`config.mk`:
```
export PLATFORM = asap7
export DESIGN_NAME = dpwm
export DESIGN_NICKNAME = d
export VERILOG_FILES = /design/src/rtl/dpwm_pkg.sv /design/src/rtl/dpwm_counter.sv /design/src/rtl/dpwm.sv
export SDC_FILE = /design/constraint.sdc
export NUM_CORES = 1
export LEC_CHECK = 0
export BUFFER_PORTS_ARGS = -buffer_cell BUFx2_ASAP7_75t_R
export CAP_MARGIN = 15
export CORE_AREA = 1 1 5.1 5.3
export CORNER = TC
export CTS_CLUSTER_DIAMETER = 10
export CTS_CLUSTER_SIZE = 14
export DETAILED_ROUTE_END_ITERATION = 16
export DIE_AREA = 0 0 6.1 6.3
export GPL_TIMING_DRIVEN = 0
export HOLD_SLACK_MARGIN = 10.0
export PLACE_DENSITY = 0.56
export SLEW_MARGIN = 5
export SYNTH_ARGS = -nofsm -noshare
export SYNTH_HDL_FRONTEND = slang
export SYNTH_SLANG_ARGS = --single-unit
export TNS_END_PERCENT = 100
```
`constraint.sdc`:
```
# times in ps, capacitances in fF
create_clock -name f_in -period 256 [get_ports f_in]
set_clock_uncertainty 5 [all_clocks]
set_input_delay 12.8 -clock f_in [delete_from_list [all_inputs] [get_ports f_in]]
set_output_delay 12.8 -clock f_in [all_outputs]
set_load 10 [all_outputs]
```
`src/rtl/dpwm_pkg.sv`:
```
// Shared defaults and helpers for the digital PWM.
//   DEF_REF_W   default width of the duty reference
//   DEF_PERIOD  default PWM period in clocks
//   DEF_CNT_W   default counter width (must hold DEF_PERIOD-1)
//   saturate()  clamps a reference to the period length
package dpwm_pkg;

  localparam int DEF_REF_W  = 4;
  localparam int DEF_PERIOD = 10;
  localparam int DEF_CNT_W  = 4;

  // Any reference at or beyond the period means "high for the whole period".
  function automatic int unsigned saturate(input int unsigned ref_v,
                                           input int unsigned period);
    return (ref_v >= period) ? period : ref_v;
  endfunction

endpackage

```
`src/rtl/dpwm_counter.sv`:
```
// Modulo-PERIOD free-running counter with synchronous active-high reset.
//   clk    in   clock, rising edge
//   reset  in   synchronous, active-high; forces cnt to 0
//   cnt    out  current count, 0 .. PERIOD-1
//   wrap   out  high while cnt == PERIOD-1 (last clock of the period)
module dpwm_counter
  import dpwm_pkg::*;
#(
  parameter int PERIOD = DEF_PERIOD,
  parameter int CNT_W  = DEF_CNT_W
) (
  input  logic             clk,
  input  logic             reset,
  output logic [CNT_W-1:0] cnt,
  output logic             wrap
);

  logic [CNT_W-1:0] cnt_p0;

  assign wrap = (cnt_p0 == CNT_W'(PERIOD - 1));

  // Stage p0: period position
  always_ff @(posedge clk) begin
    if (reset) begin
      cnt_p0 <= '0;
    end else if (wrap) begin
      cnt_p0 <= '0;
    end else begin
      cnt_p0 <= cnt_p0 + CNT_W'(1);
    end
  end

  assign cnt = cnt_p0;

endmodule

```
`src/rtl/dpwm.sv`:
```
// Digital pulse-width modulator. One pulse per PERIOD clocks whose high
// time equals the saturated reference; the output is registered.
//   f_in      in   clock, rising edge
//   reset     in   synchronous, active-high
//   Ref       in   duty reference (clocks high per period), REF_W bits
//   Signal_o  out  registered PWM output
// Build option: define DPWM_SHADOW_REF_EN to load the reference into a
// shadow register at each period boundary, so a Ref change only takes effect
// at the start of the next period (first period after reset is all-low).
// Undefined: the saturated reference feeds the compare directly.
module dpwm
  import dpwm_pkg::*;
#(
  parameter int REF_W  = DEF_REF_W,
  parameter int PERIOD = DEF_PERIOD,
  parameter int CNT_W  = DEF_CNT_W
) (
  input  logic             f_in,
  input  logic             reset,
  input  logic [REF_W-1:0] Ref,
  output logic             Signal_o
);

  // One extra bit so a duty of exactly PERIOD is representable.
  localparam int DUTY_W = CNT_W + 1;

  logic [CNT_W-1:0]  cnt_p0;
  logic              wrap_p0;
  logic [DUTY_W-1:0] duty_sat;
  logic [DUTY_W-1:0] duty_eff;
  logic              pwm_p1;

  dpwm_counter #(
    .PERIOD (PERIOD),
    .CNT_W  (CNT_W)
  ) u_counter (
    .clk   (f_in),
    .reset (reset),
    .cnt   (cnt_p0),
    .wrap  (wrap_p0)
  );

  assign duty_sat = DUTY_W'(saturate(32'(Ref), 32'(PERIOD)));

`ifdef DPWM_SHADOW_REF_EN
  logic [DUTY_W-1:0] duty_shadow;

  // Loaded on the last clock of a period so the new duty lines up with cnt=0.
  always_ff @(posedge f_in) begin
    if (reset) begin
      duty_shadow <= '0;
    end else if (wrap_p0) begin
      duty_shadow <= duty_sat;
    end
  end

  assign duty_eff = duty_shadow;
`else
  logic unused_wrap;
  assign unused_wrap = wrap_p0;
  assign duty_eff    = duty_sat;
`endif

  // Stage p1: registered compare. duty_eff=PERIOD keeps every cnt below it,
  // so the output holds high across the wrap with no gap.
  always_ff @(posedge f_in) begin
    if (reset) begin
      pwm_p1 <= 1'b0;
    end else begin
      pwm_p1 <= ({1'b0, cnt_p0} < duty_eff);
    end
  end

  assign Signal_o = pwm_p1;

endmodule

```
# [Word-level counts from Yosys, hierarchy flattened]
# Index checks and enable logic that the tools add are counted.
[op_classes] n_addsub=1 magnitude_cmp=2 n_eq_ne=1 mux=1 reduce_logical=1
[ops] cell="adder 4 x 1 -> 4 bit, second input constant" n=1
[ops] cell="equality test 4 bit, second input constant" n=1
[ops] cell=">= comparator 4 bit, second input constant" n=1
[ops] cell="< comparator 4 bit" n=1
[ops] cell="two-way mux 4 bit" n=1
[ops] cell="OR reduction 2 bit" n=1
[totals] regBits=5 in_bits=6 out_inout_bits=1 elab_cells=8

# [Longest topological paths before layout]
# Gate-level depths: netlist of the first run.
[logic_depth] depth_word=3 ltp_mapped=5

# [Cells and area by module]
# Synthesis of the first run repeated with hierarchy kept, for this count alone.
[hier_totals] hier_cells=36 hier_area_um2=4.257
[by_module_without_submodules] mod="dpwm_counter" n_inst=1 cells_each=21 area_per_inst_um2=2.770
[by_module_without_submodules] mod="dpwm" n_inst=1 cells_each=15 area_per_inst_um2=1.487

# [Worst setup path before layout of the first run]
# OpenSTA, ideal clock, no wires.
[synth_path] path_type="register to register" startpoint="register u_counter.cnt_p0[1] (netlist: u_counter.cnt[1])" endpoint="register pwm_p1 (netlist: Signal_o)" setup_time_ps=6.8 arrival_time_ps=174.9 setup_slack_ps=69.3 path_stages_with_launch=6 path_buffers=1 path_cell_list="DFFHQNx1 > BUFx6f > AO22x1 > AO22x1 > AO21x1 > OA211x2"
[synth_via] elab_chain_len=1
[synth_rtl] element="start: declaration" line="dpwm_counter.sv:18" text="logic [CNT_W-1:0] cnt_p0;"
[synth_rtl] element="start signal: assignment" line="dpwm_counter.sv:29" text="cnt_p0 <= cnt_p0 + CNT_W'(1);"
[synth_rtl] element="< comparator 4 bit" line="dpwm.sv:70" text="pwm_p1 <= ({1'b0, cnt_p0} < duty_eff);"
[synth_rtl] element="end signal: assignment" line="dpwm.sv:70"
[synth_rtl] element="end: declaration" line="dpwm.sv:31" text="logic pwm_p1;"
# No other way between the ends.
# A chain may end at the register's enable or synchronous reset.

# [Final worst setup path of the first run]
# Same ends and word-level chain as after synthesis.

==> results of run 1 <==
[report_power, final]
| group | switching (mW) | internal [mW] |
|---|---|---|
| clock network | 0.00949 | 0.0156 |
| registers | 0.000569 | 0.0247 |
| logic | 0.00651 | 0.00759 |
| total | 0.0166 | 0.0479 |
[layout make-up]
type	count	area [µm²]
multi-input cells	21	2.08
well taps	30	0.875
plain buffers	3	0.437
clock buffers	4	0.292
flip-flops and latches	5	1.46
repair buffers	8	0.583
inverters	5	0.219
fillers	87	10.5
[through the flow]
step / util / instances
5_1_grt: 0.363 / 76
3_3_place_gp: 0.336 / 70
6_report: 0.363 / 76
4_1_cts: 0.363 / 76
3_5_place_dp: 0.336 / 70
2_1_floorplan: - / 34
[final timing paths]
kind,start,cells after the start,to
max reg2reg,u_counter.cnt[1],5,Signal_o
max,u_counter.cnt[1],5,Signal_o
min,reset,4,u_counter.cnt[3]
min reg2reg,u_counter.cnt[3],1,Signal_o
[logic make-up after synthesis]
| family | share of synthesized area |
|---|---|
| simple gates | 0.229 |
| compound gates | 0.267 |
| buf+inv | 0.156 |
| flops | 0.347 |
[worst reg2reg max path: stages (launching register included)]
cell      delay, ps
DFFHQNx1         52
BUFx6f           25
AO22x1           27
AO22x1           26
AO21x1           19
OA211x2          34
[state kept, by name (all words and copies together), names as in the netlist]
signal,flops
u_counter.cnt,4
Signal_o,1
[placed cells by master (no fill, tap or decap)]
master	instances
OR3x1	3
OA211x2	1
OA22x2	1
DFFHQNx1	5
BUFx2	12
BUFx6f	3
AOI21x1	1
AO21x1	3
OA21x2	1
AND3x1	3
NAND2x1	2
AO22x1	2
AND2x2	2
INVx1	5
OAI21x1	1
NOR2x1	1
[per-layer routing]
metal,track usage,vias to the layer above
M4,0.0206,9
M1,-,137
M2,0.0420,155
M7,0,-
M6,0,0
M3,0.0407,20
M5,0.0196,0
==> impl_metrics.json, run 1 <==
{
  "ios": 7,
  "rrSetupSlack_ps": 64,
  "yosys-top-cells-count": "5 x DFFHQNx1, 5 x INVx1",
  "cp_slowest_stage_delay_ps": 52,
  "ctsRootBufferMaster": "BUFx2",
  "critPathSlowestCell": "DFFHQNx1",
  "grt_usage": 0.0244,
  "die_h_um": 6.30,
  "area_growth_pct": 41.7,
  "cts_max_path_buffers": 2,
  "dpl.hpwl_um": 46.2,
  "gp_congestion": 0.468,
  "clock_sinks": 5,
  "vias": 321,
  "crit_chain": "BUFx6f -> AO22x1 -> AO22x1 -> AO21x1 -> OA211x2",
  "drt-m2-wl_um": 23,
  "rsz0062_at_grt": "false",
  "vdd_drop_max_mv": 1.63,
  "viasPerCell": 4.22,
  "dr.pass1.iters": 1,
  "cp_top_family": "compound AO/OA/AOI/OAI gates",
  "diodes": 0,
  "nNetsFinal": 53,
  "fin_area_um2": 5.95,
  "tightest_slew_ps": 50.2,
  "synth-main-ff-cell": "DFFHQNx1",
  "ys_warn_count": 1,
  "htree_levels": 1,
  "num_rows": 15,
  "drive_gt1_frac": 0.435,
  "core_um2": 16.4,
  "critPathLaunchType": "flop",
  "hold_slack_ps": 13.8,
  "end_kind": "flop",
  "final.setup.tns_ps": 0,
  "synth.avg_cell_area_um2": 0.124,
  "synthDistinctLibCells": 15,
  "fin_crit_sh": 0.751,
  "finalHoldViolations": 0,
  "place_area_um2": 5.51,
  "synth_top_area_cell": "DFFHQNx1",
  "design.die.area_um2": 38.4,
  "grt_max_degree": 10,
  "cts_tree": "built",
  "drc": 0,
  "syn_nets": 40,
  "drtAntennaViolNets": 0,
  "netlist.area_leader.share": 0.347,
  "drt_wl_total_um": 63,
  "slew_headroom": 0.843,
  "holdCritPathClass": "in2reg",
  "wl_m3_um": 26,
  "status": "complete, no violations",
  "insertion_delay_ps": 36,
  "maxUsedRoutingLayer": "M5",
  "slew_viol_final": 0,
  "synthCells": 34,
  "synthArstFlopShare": 0,
  "cts-buffers-inserted": 3,
  "syn_area_um2": 4.20,
  "synth-seq-cells": 5,
  "period_needed_ps": 192,
  "power_mw": 0.0645,
  "grt.overflow.total": 0,
  "fmax_mhz": 5200,
  "max_cap_violations": 0,
  "crit_fanout": 9,
  "grt_pass1_wl_um": 113,
  "clk_pin_slew_ps": 13,
  "wl_m4_um": 7,
  "drt-initial-drc-count": 0,
  "initial_utilization": 0.256,
  "numPortBuffers": 6,
  "postCtsSetupBuffers": 0,
  "worstPathArrival_ps": 218,
  "ctsResizeCount": 0,
  "die_x_um": 6.10,
  "postCtsHoldBufs": 2,
  "ys_seq_area_frac": 0.347,
  "worstPathBufferInverterCount": 1,
  "leakage_nw": 4.82,
  "grt_pass1_vias": 335,
  "setup_slack_ps": 63.7,
  "wl_per_cell_um": 0.829,
  "cp_common_cell": "AO22x1",
  "setup_viol": 0,
  "dpl_worst_slack_ps": 64.7,
  "ys_top_cells_by_area": "DFFHQNx1 35%, BUFx6f 10%, AND3x1 6.3%",
  "powerDensity_nw_per_um2": 10800,
  "worstSetupPathType": "reg2reg",
  "critPathRequiredTime_ps": 282
}
Power figures use the tool's default switching activity.
==> run 2, diff against run 1 <==
--- a/config.mk
+++ b/config.mk
@@ -15,7 +15,7 @@
 export DIE_AREA = 0 0 6.1 6.3
 export GPL_TIMING_DRIVEN = 0
 export HOLD_SLACK_MARGIN = 10.0
-export PLACE_DENSITY = 0.56
+export PLACE_DENSITY = 0.58
 export SLEW_MARGIN = 5
 export SYNTH_ARGS = -nofsm -noshare
 export SYNTH_HDL_FRONTEND = slang
==> constraint.sdc (replaced) <==
# times in ps, capacitances in fF
create_clock -name f_in -period 169 [get_ports f_in]
set_clock_uncertainty 5 [all_clocks]
set_input_delay 8.45 -clock f_in [delete_from_list [all_inputs] [get_ports f_in]]
set_output_delay 8.45 -clock f_in [all_outputs]
set_load 10 [all_outputs]
==> impl_metrics.json, run 2 (synthesis results as in run 1) <==
{
  "status": "finished, violations left",
  "violations": "setup timing",
  "cts_max_path_buffers": 2,
  "drt_wl_total_um": 70,
  "p_seq_frac": 0.398,
  "numPortBuffers": 6,
  "insertion_delay_ps": 35,
  "slew_headroom": 0.841,
  "whs_endpoint": "Signal_o",
  "holdCritPathClass": "in2reg",
  "grt_usage": 0.0281,
  "max_cap_violations": 0,
  "initial_utilization": 0.256,
  "netSwitchingFraction": 0.256,
  "finalHoldViolations": 0,
  "setup_slack_ps": -10.7,
  "drive_gt1_frac": 0.510,
  "fin_cells": 79,
  "p_comb_frac": 0.221,
  "critPathRequiredTime_ps": 194,
  "core_um2": 16.4,
  "tightest_slew_ps": 50.9,
  "hold_slack_ps": 17.5,
  "min_path_cells": 3,
  "grt_pass1_wl_um": 127,
  "crit_chain": "AO22x1 -> AO22x1 -> AO21x1 -> OA211x2",
  "powerDensity_nw_per_um2": 15900,
  "grt.overflow.total": 0,
  "grt_pass1_vias": 350,
  "cts_tree": "built",
  "drc": 0,
  "crit_fanout": 3,
  "ios": 7,
  "gp_congestion": 0.457,
  "viasPerCell": 4.00,
  "fmax_mhz": 5560,
  "diodes": 0,
  "dr.pass1.iters": 2,
  "largest_reg_flops": 4,
  "rr_worst_depth": 4,
  "end_kind": "flop",
  "clkPwrFrac": 0.381,
  "worstPathArrival_ps": 205,
  "grt_util_m3": 0.0439,
  "clock_sinks": 5,
  "vias": 316,
  "grt.busiest_layer": "M2",
  "p_sw_mw": 0.0250,
  "grt_max_degree": 8,
  "m2_usage": 0.0505,
  "die_x_um": 6.10,
  "dpl.cell_count": 70,
  "vdd_drop_max_mv": 3.66,
  "grt_use_m4": 0.0264,
  "cp_common_cell": "AO22x1",
  "die_h_um": 6.30,
  "final_common_cell": "BUFx2",
  "ctsRootBufferMaster": "BUFx2",
  "worstSetupPathType": "reg2reg",
  "min_from": "Ref[3]",
  "drt-initial-drc-count": 5,
  "period_needed_ps": 180,
  "p_int_mw": 0.0726,
  "drtAntennaViolNets": 0,
  "fin_crit_sh": 1.06,
  "critPathSlowestCell": "DFFHQNx1",
  "dpl.hpwl_um": 49.8,
  "num_rows": 15,
  "nNetsFinal": 56,
  "layout_common_cells": "13 x BUFx2, 5 x DFFHQNx1, 4 x INVx1, 4 x BUFx3",
  "cp_slowest_stage_delay_ps": 58,
  "rrSetupSlack_ps": -11,
  "htree_levels": 1,
  "setup_viol": 1,
  "design.die.area_um2": 38.4,
  "rsz0062_at_grt": "true",
  "reg2reg_from": "u_counter.cnt[0]",
  "leakage_nw": 4.93,
  "critPathLaunchType": "flop",
  "cts-buffers-inserted": 3,
  "wl_per_cell_um": 0.886,
  "area_growth_pct": 45.8,
  "r2r-end": "Signal_o",
  "slew_viol_final": 0,
  "clk_pin_slew_ps": 12
}
-- run 2: critical path: cells and delay by family, from the launching register on --
kind / cells / cell delay, ps
AOI/OAI and AO/OA: 4 / 111
DFF: 1 / 58
-- run 2: stage by stage --
step	setup TNS, ps	instance area, µm²	power, mW	utilization	setup slack [ps]
after floorplan	-16.9	4.20	0.0557	-	-16.9
after global placement	-20.0	5.51	0.0598	0.336	-20.0
after detailed placement	-20.7	5.51	0.0599	0.336	-20.7
after CTS	-26.0	6.47	0.101	0.395	-18.8
after global routing	-20.4	6.12	0.101	0.373	-15.9
final	-10.7	6.12	0.0976	0.373	-10.7
-- run 2: worst max path at each step --
stage / slack [ps] / startpoint / endpoint
4_1_cts: -19 / u_counter.cnt[0] / Signal_o
6_report: -11 / u_counter.cnt[0] / Signal_o
3_5_place_dp: -21 / u_counter.cnt[1] / Signal_o
3_3_place_gp: -20 / u_counter.cnt[2] / Signal_o
2_1_floorplan: -17 / u_counter.cnt[2] / Signal_o
5_1_grt: -16 / u_counter.cnt[0] / Signal_o
-- run 2: per-layer routing --
metal	vias up	routed length, µm
M7	-	0
M6	0	0
M5	0	6
M4	8	6
M3	12	29
M2	153	28
M1	143	-
-- run 2: timing repair --
| action | in CTS | in global routing |
|---|---|---|
| pin swaps | 0 | 1 |
| gates resized for setup | 3 | 0 |
| setup buffers | 4 | 1 |
| hold buffers | 3 | 0 |
| endpoints found under the hold margin | 4 | 0 |
| endpoints found under the setup margin | 1 | 4 |
-- run 2: power groups by stage --
stage | sequential [mW] | combinational [mW] | clock (mW)
finish | 0.0389 | 0.0216 | 0.0372
global route | 0.0390 | 0.0225 | 0.0399
CTS | 0.0384 | 0.0250 | 0.0377
detailed placement | 0.0392 | 0.0208 | 0
global placement | 0.0392 | 0.0206 | 0
floorplan | 0.0391 | 0.0166 | 0
-- run 2: area by class of cell --
cell class              instances  area, µm²
clock buffers                   4      0.292
fillers                        97       10.3
inverters                       5      0.233
multi-input cells              21       2.14
flip-flops and latches          5       1.46
well taps                      30      0.875
repair buffers                 14       1.12
==> run 3, diff against run 2 <==
==> constraint.sdc (replaced) <==
# times in ps, capacitances in fF
create_clock -name f_in -period 169 [get_ports f_in]
set_clock_uncertainty 5 [all_clocks]
set_input_delay 33.8 -clock f_in [delete_from_list [all_inputs] [get_ports f_in]]
set_output_delay 33.8 -clock f_in [all_outputs]
set_load 10 [all_outputs]
==> impl_metrics.json, run 3 (synthesis results as in run 1) <==
{
  "status": "finished, violations left",
  "violations": "setup timing",
  "clock_sinks": 5,
  "hold_slack_ps": 19.3,
  "grt_pass1_vias": 338,
  "rsz0062_at_grt": "true",
  "dpl.hpwl_um": 49.8,
  "dr.pass1.iters": 2,
  "max_cap_violations": 0,
  "final.setup.tns_ps": -10.4,
  "die_h_um": 6.30,
  "vdd_drop_max_mv": 3.65,
  "worstSetupPathType": "reg2reg",
  "drt-initial-drc-count": 8,
  "vias": 316,
  "numPortBuffers": 6,
  "gp_congestion": 0.457,
  "fin_cells": 77,
  "nNetsFinal": 54,
  "dpl_worst_slack_ps": -20.7,
  "setup_slack_ps": -10.4,
  "grt.overflow.total": 0,
  "drt_wl_total_um": 71,
  "cts_max_path_buffers": 2,
  "power_mw": 0.0971,
  "crit_fanout": 3,
  "min_path_cells": 3,
  "cts-buffers-inserted": 3,
  "largest_reg_flops": 4,
  "cts_tree": "built",
  "final_common_cell": "BUFx2",
  "grt_pass1_wl_um": 124,
  "rr_worst_depth": 4,
  "holdCritPathClass": "in2reg",
  "dpl.cell_count": 70,
  "critPathLaunchType": "flop",
  "powerDensity_nw_per_um2": 16200,
  "drc": 0,
  "grt_max_degree": 8,
  "htree_levels": 1,
  "setup_viol": 1,
  "insertion_delay_ps": 35,
  "diodes": 0,
  "nFillCells": 99,
  "slew_viol_final": 0,
  "drive_gt1_frac": 0.489,
  "period_needed_ps": 179,
  "num_rows": 15,
  "leakage_nw": 4.83,
  "end_kind": "flop",
  "area_growth_pct": 42.7,
  "worstPathArrival_ps": 204,
  "fmax_mhz": 5580,
  "slew_headroom": 0.874,
  "critPathRequiredTime_ps": 194,
  "die_x_um": 6.10,
  "initial_utilization": 0.256,
  "drtAntennaViolNets": 0,
  "finalHoldViolations": 0,
  "tightest_slew_ps": 40.4,
  "viasPerCell": 4.10,
  "core_um2": 16.4,
  "wl_per_cell_um": 0.922,
  "design.die.area_um2": 38.4,
  "grt_usage": 0.0277,
  "fin_crit_sh": 1.06,
  "clk_pin_slew_ps": 11,
  "ctsRootBufferMaster": "BUFx2",
  "ios": 7,
  "layout_common_cells": "10 x BUFx2, 5 x DFFHQNx1, 5 x BUFx3, 4 x INVx1"
}
[run 3: changes by cell type in the layout (fill, tap and decap cells not counted), sizes merged]
cell	previous run	this run
BUF	18	16
[run 3: routing by layer]
metal,wire [µm],global-route usage
M5,6,0.0218
M6,0,0
M3,29,0.0423
M7,0,0
M2,29,0.0505
M4,5,0.0264
[run 3: layout make-up]
| class | instances | area [µm²] | share of cell area |
|---|---|---|---|
| well taps | 30 | 0.875 | 0.146 |
| flip-flops and latches | 5 | 1.46 | 0.243 |
| clock buffers | 4 | 0.292 | 0.0487 |
| multi-input cells | 21 | 2.14 | 0.358 |
| inverters | 5 | 0.233 | 0.0389 |
| repair buffers | 12 | 0.991 | 0.165 |
[run 3: per-stage QoR]
stage | util | area, µm²
6_report | 0.365 | 5.99
5_1_grt | 0.365 | 5.99
4_1_cts | 0.387 | 6.34
3_5_place_dp | 0.336 | 5.51
3_3_place_gp | 0.336 | 5.51
2_1_floorplan | - | 4.20
[run 3: worst paths after layout]
check                          end              from  slack, ps
setup reg to reg          Signal_o  u_counter.cnt[0]        -10
hold reg to reg           Signal_o  u_counter.cnt[3]         70
setup / recovery          Signal_o  u_counter.cnt[0]        -10
hold / removal    u_counter.cnt[3]             reset         19
[run 3: critical path, stage by stage, from the launching register on]
cell and delay [ps]:
DFFHQNx1 58, AO22x1 32, AO22x1 26, AO21x1 20, OA211x2 34
[run 3: where the power goes]
part	switching [mW]	internal (mW)	total (mW)
registers	0.00137	0.0375	0.0389
logic	0.00992	0.0111	0.0211
clock network	0.0135	0.0236	0.0371
total	0.0248	0.0723	0.0971
[run 3: timing repair]
item | in CTS | in global routing
pin swaps | 0 | 1
resized for setup | 4 | 0
cloned | 0 | 0
setup buffers | 4 | 1
hold buffers | 1 | 0
endpoints found under the setup margin | 2 | 4
endpoints found under the hold margin | 1 | 0
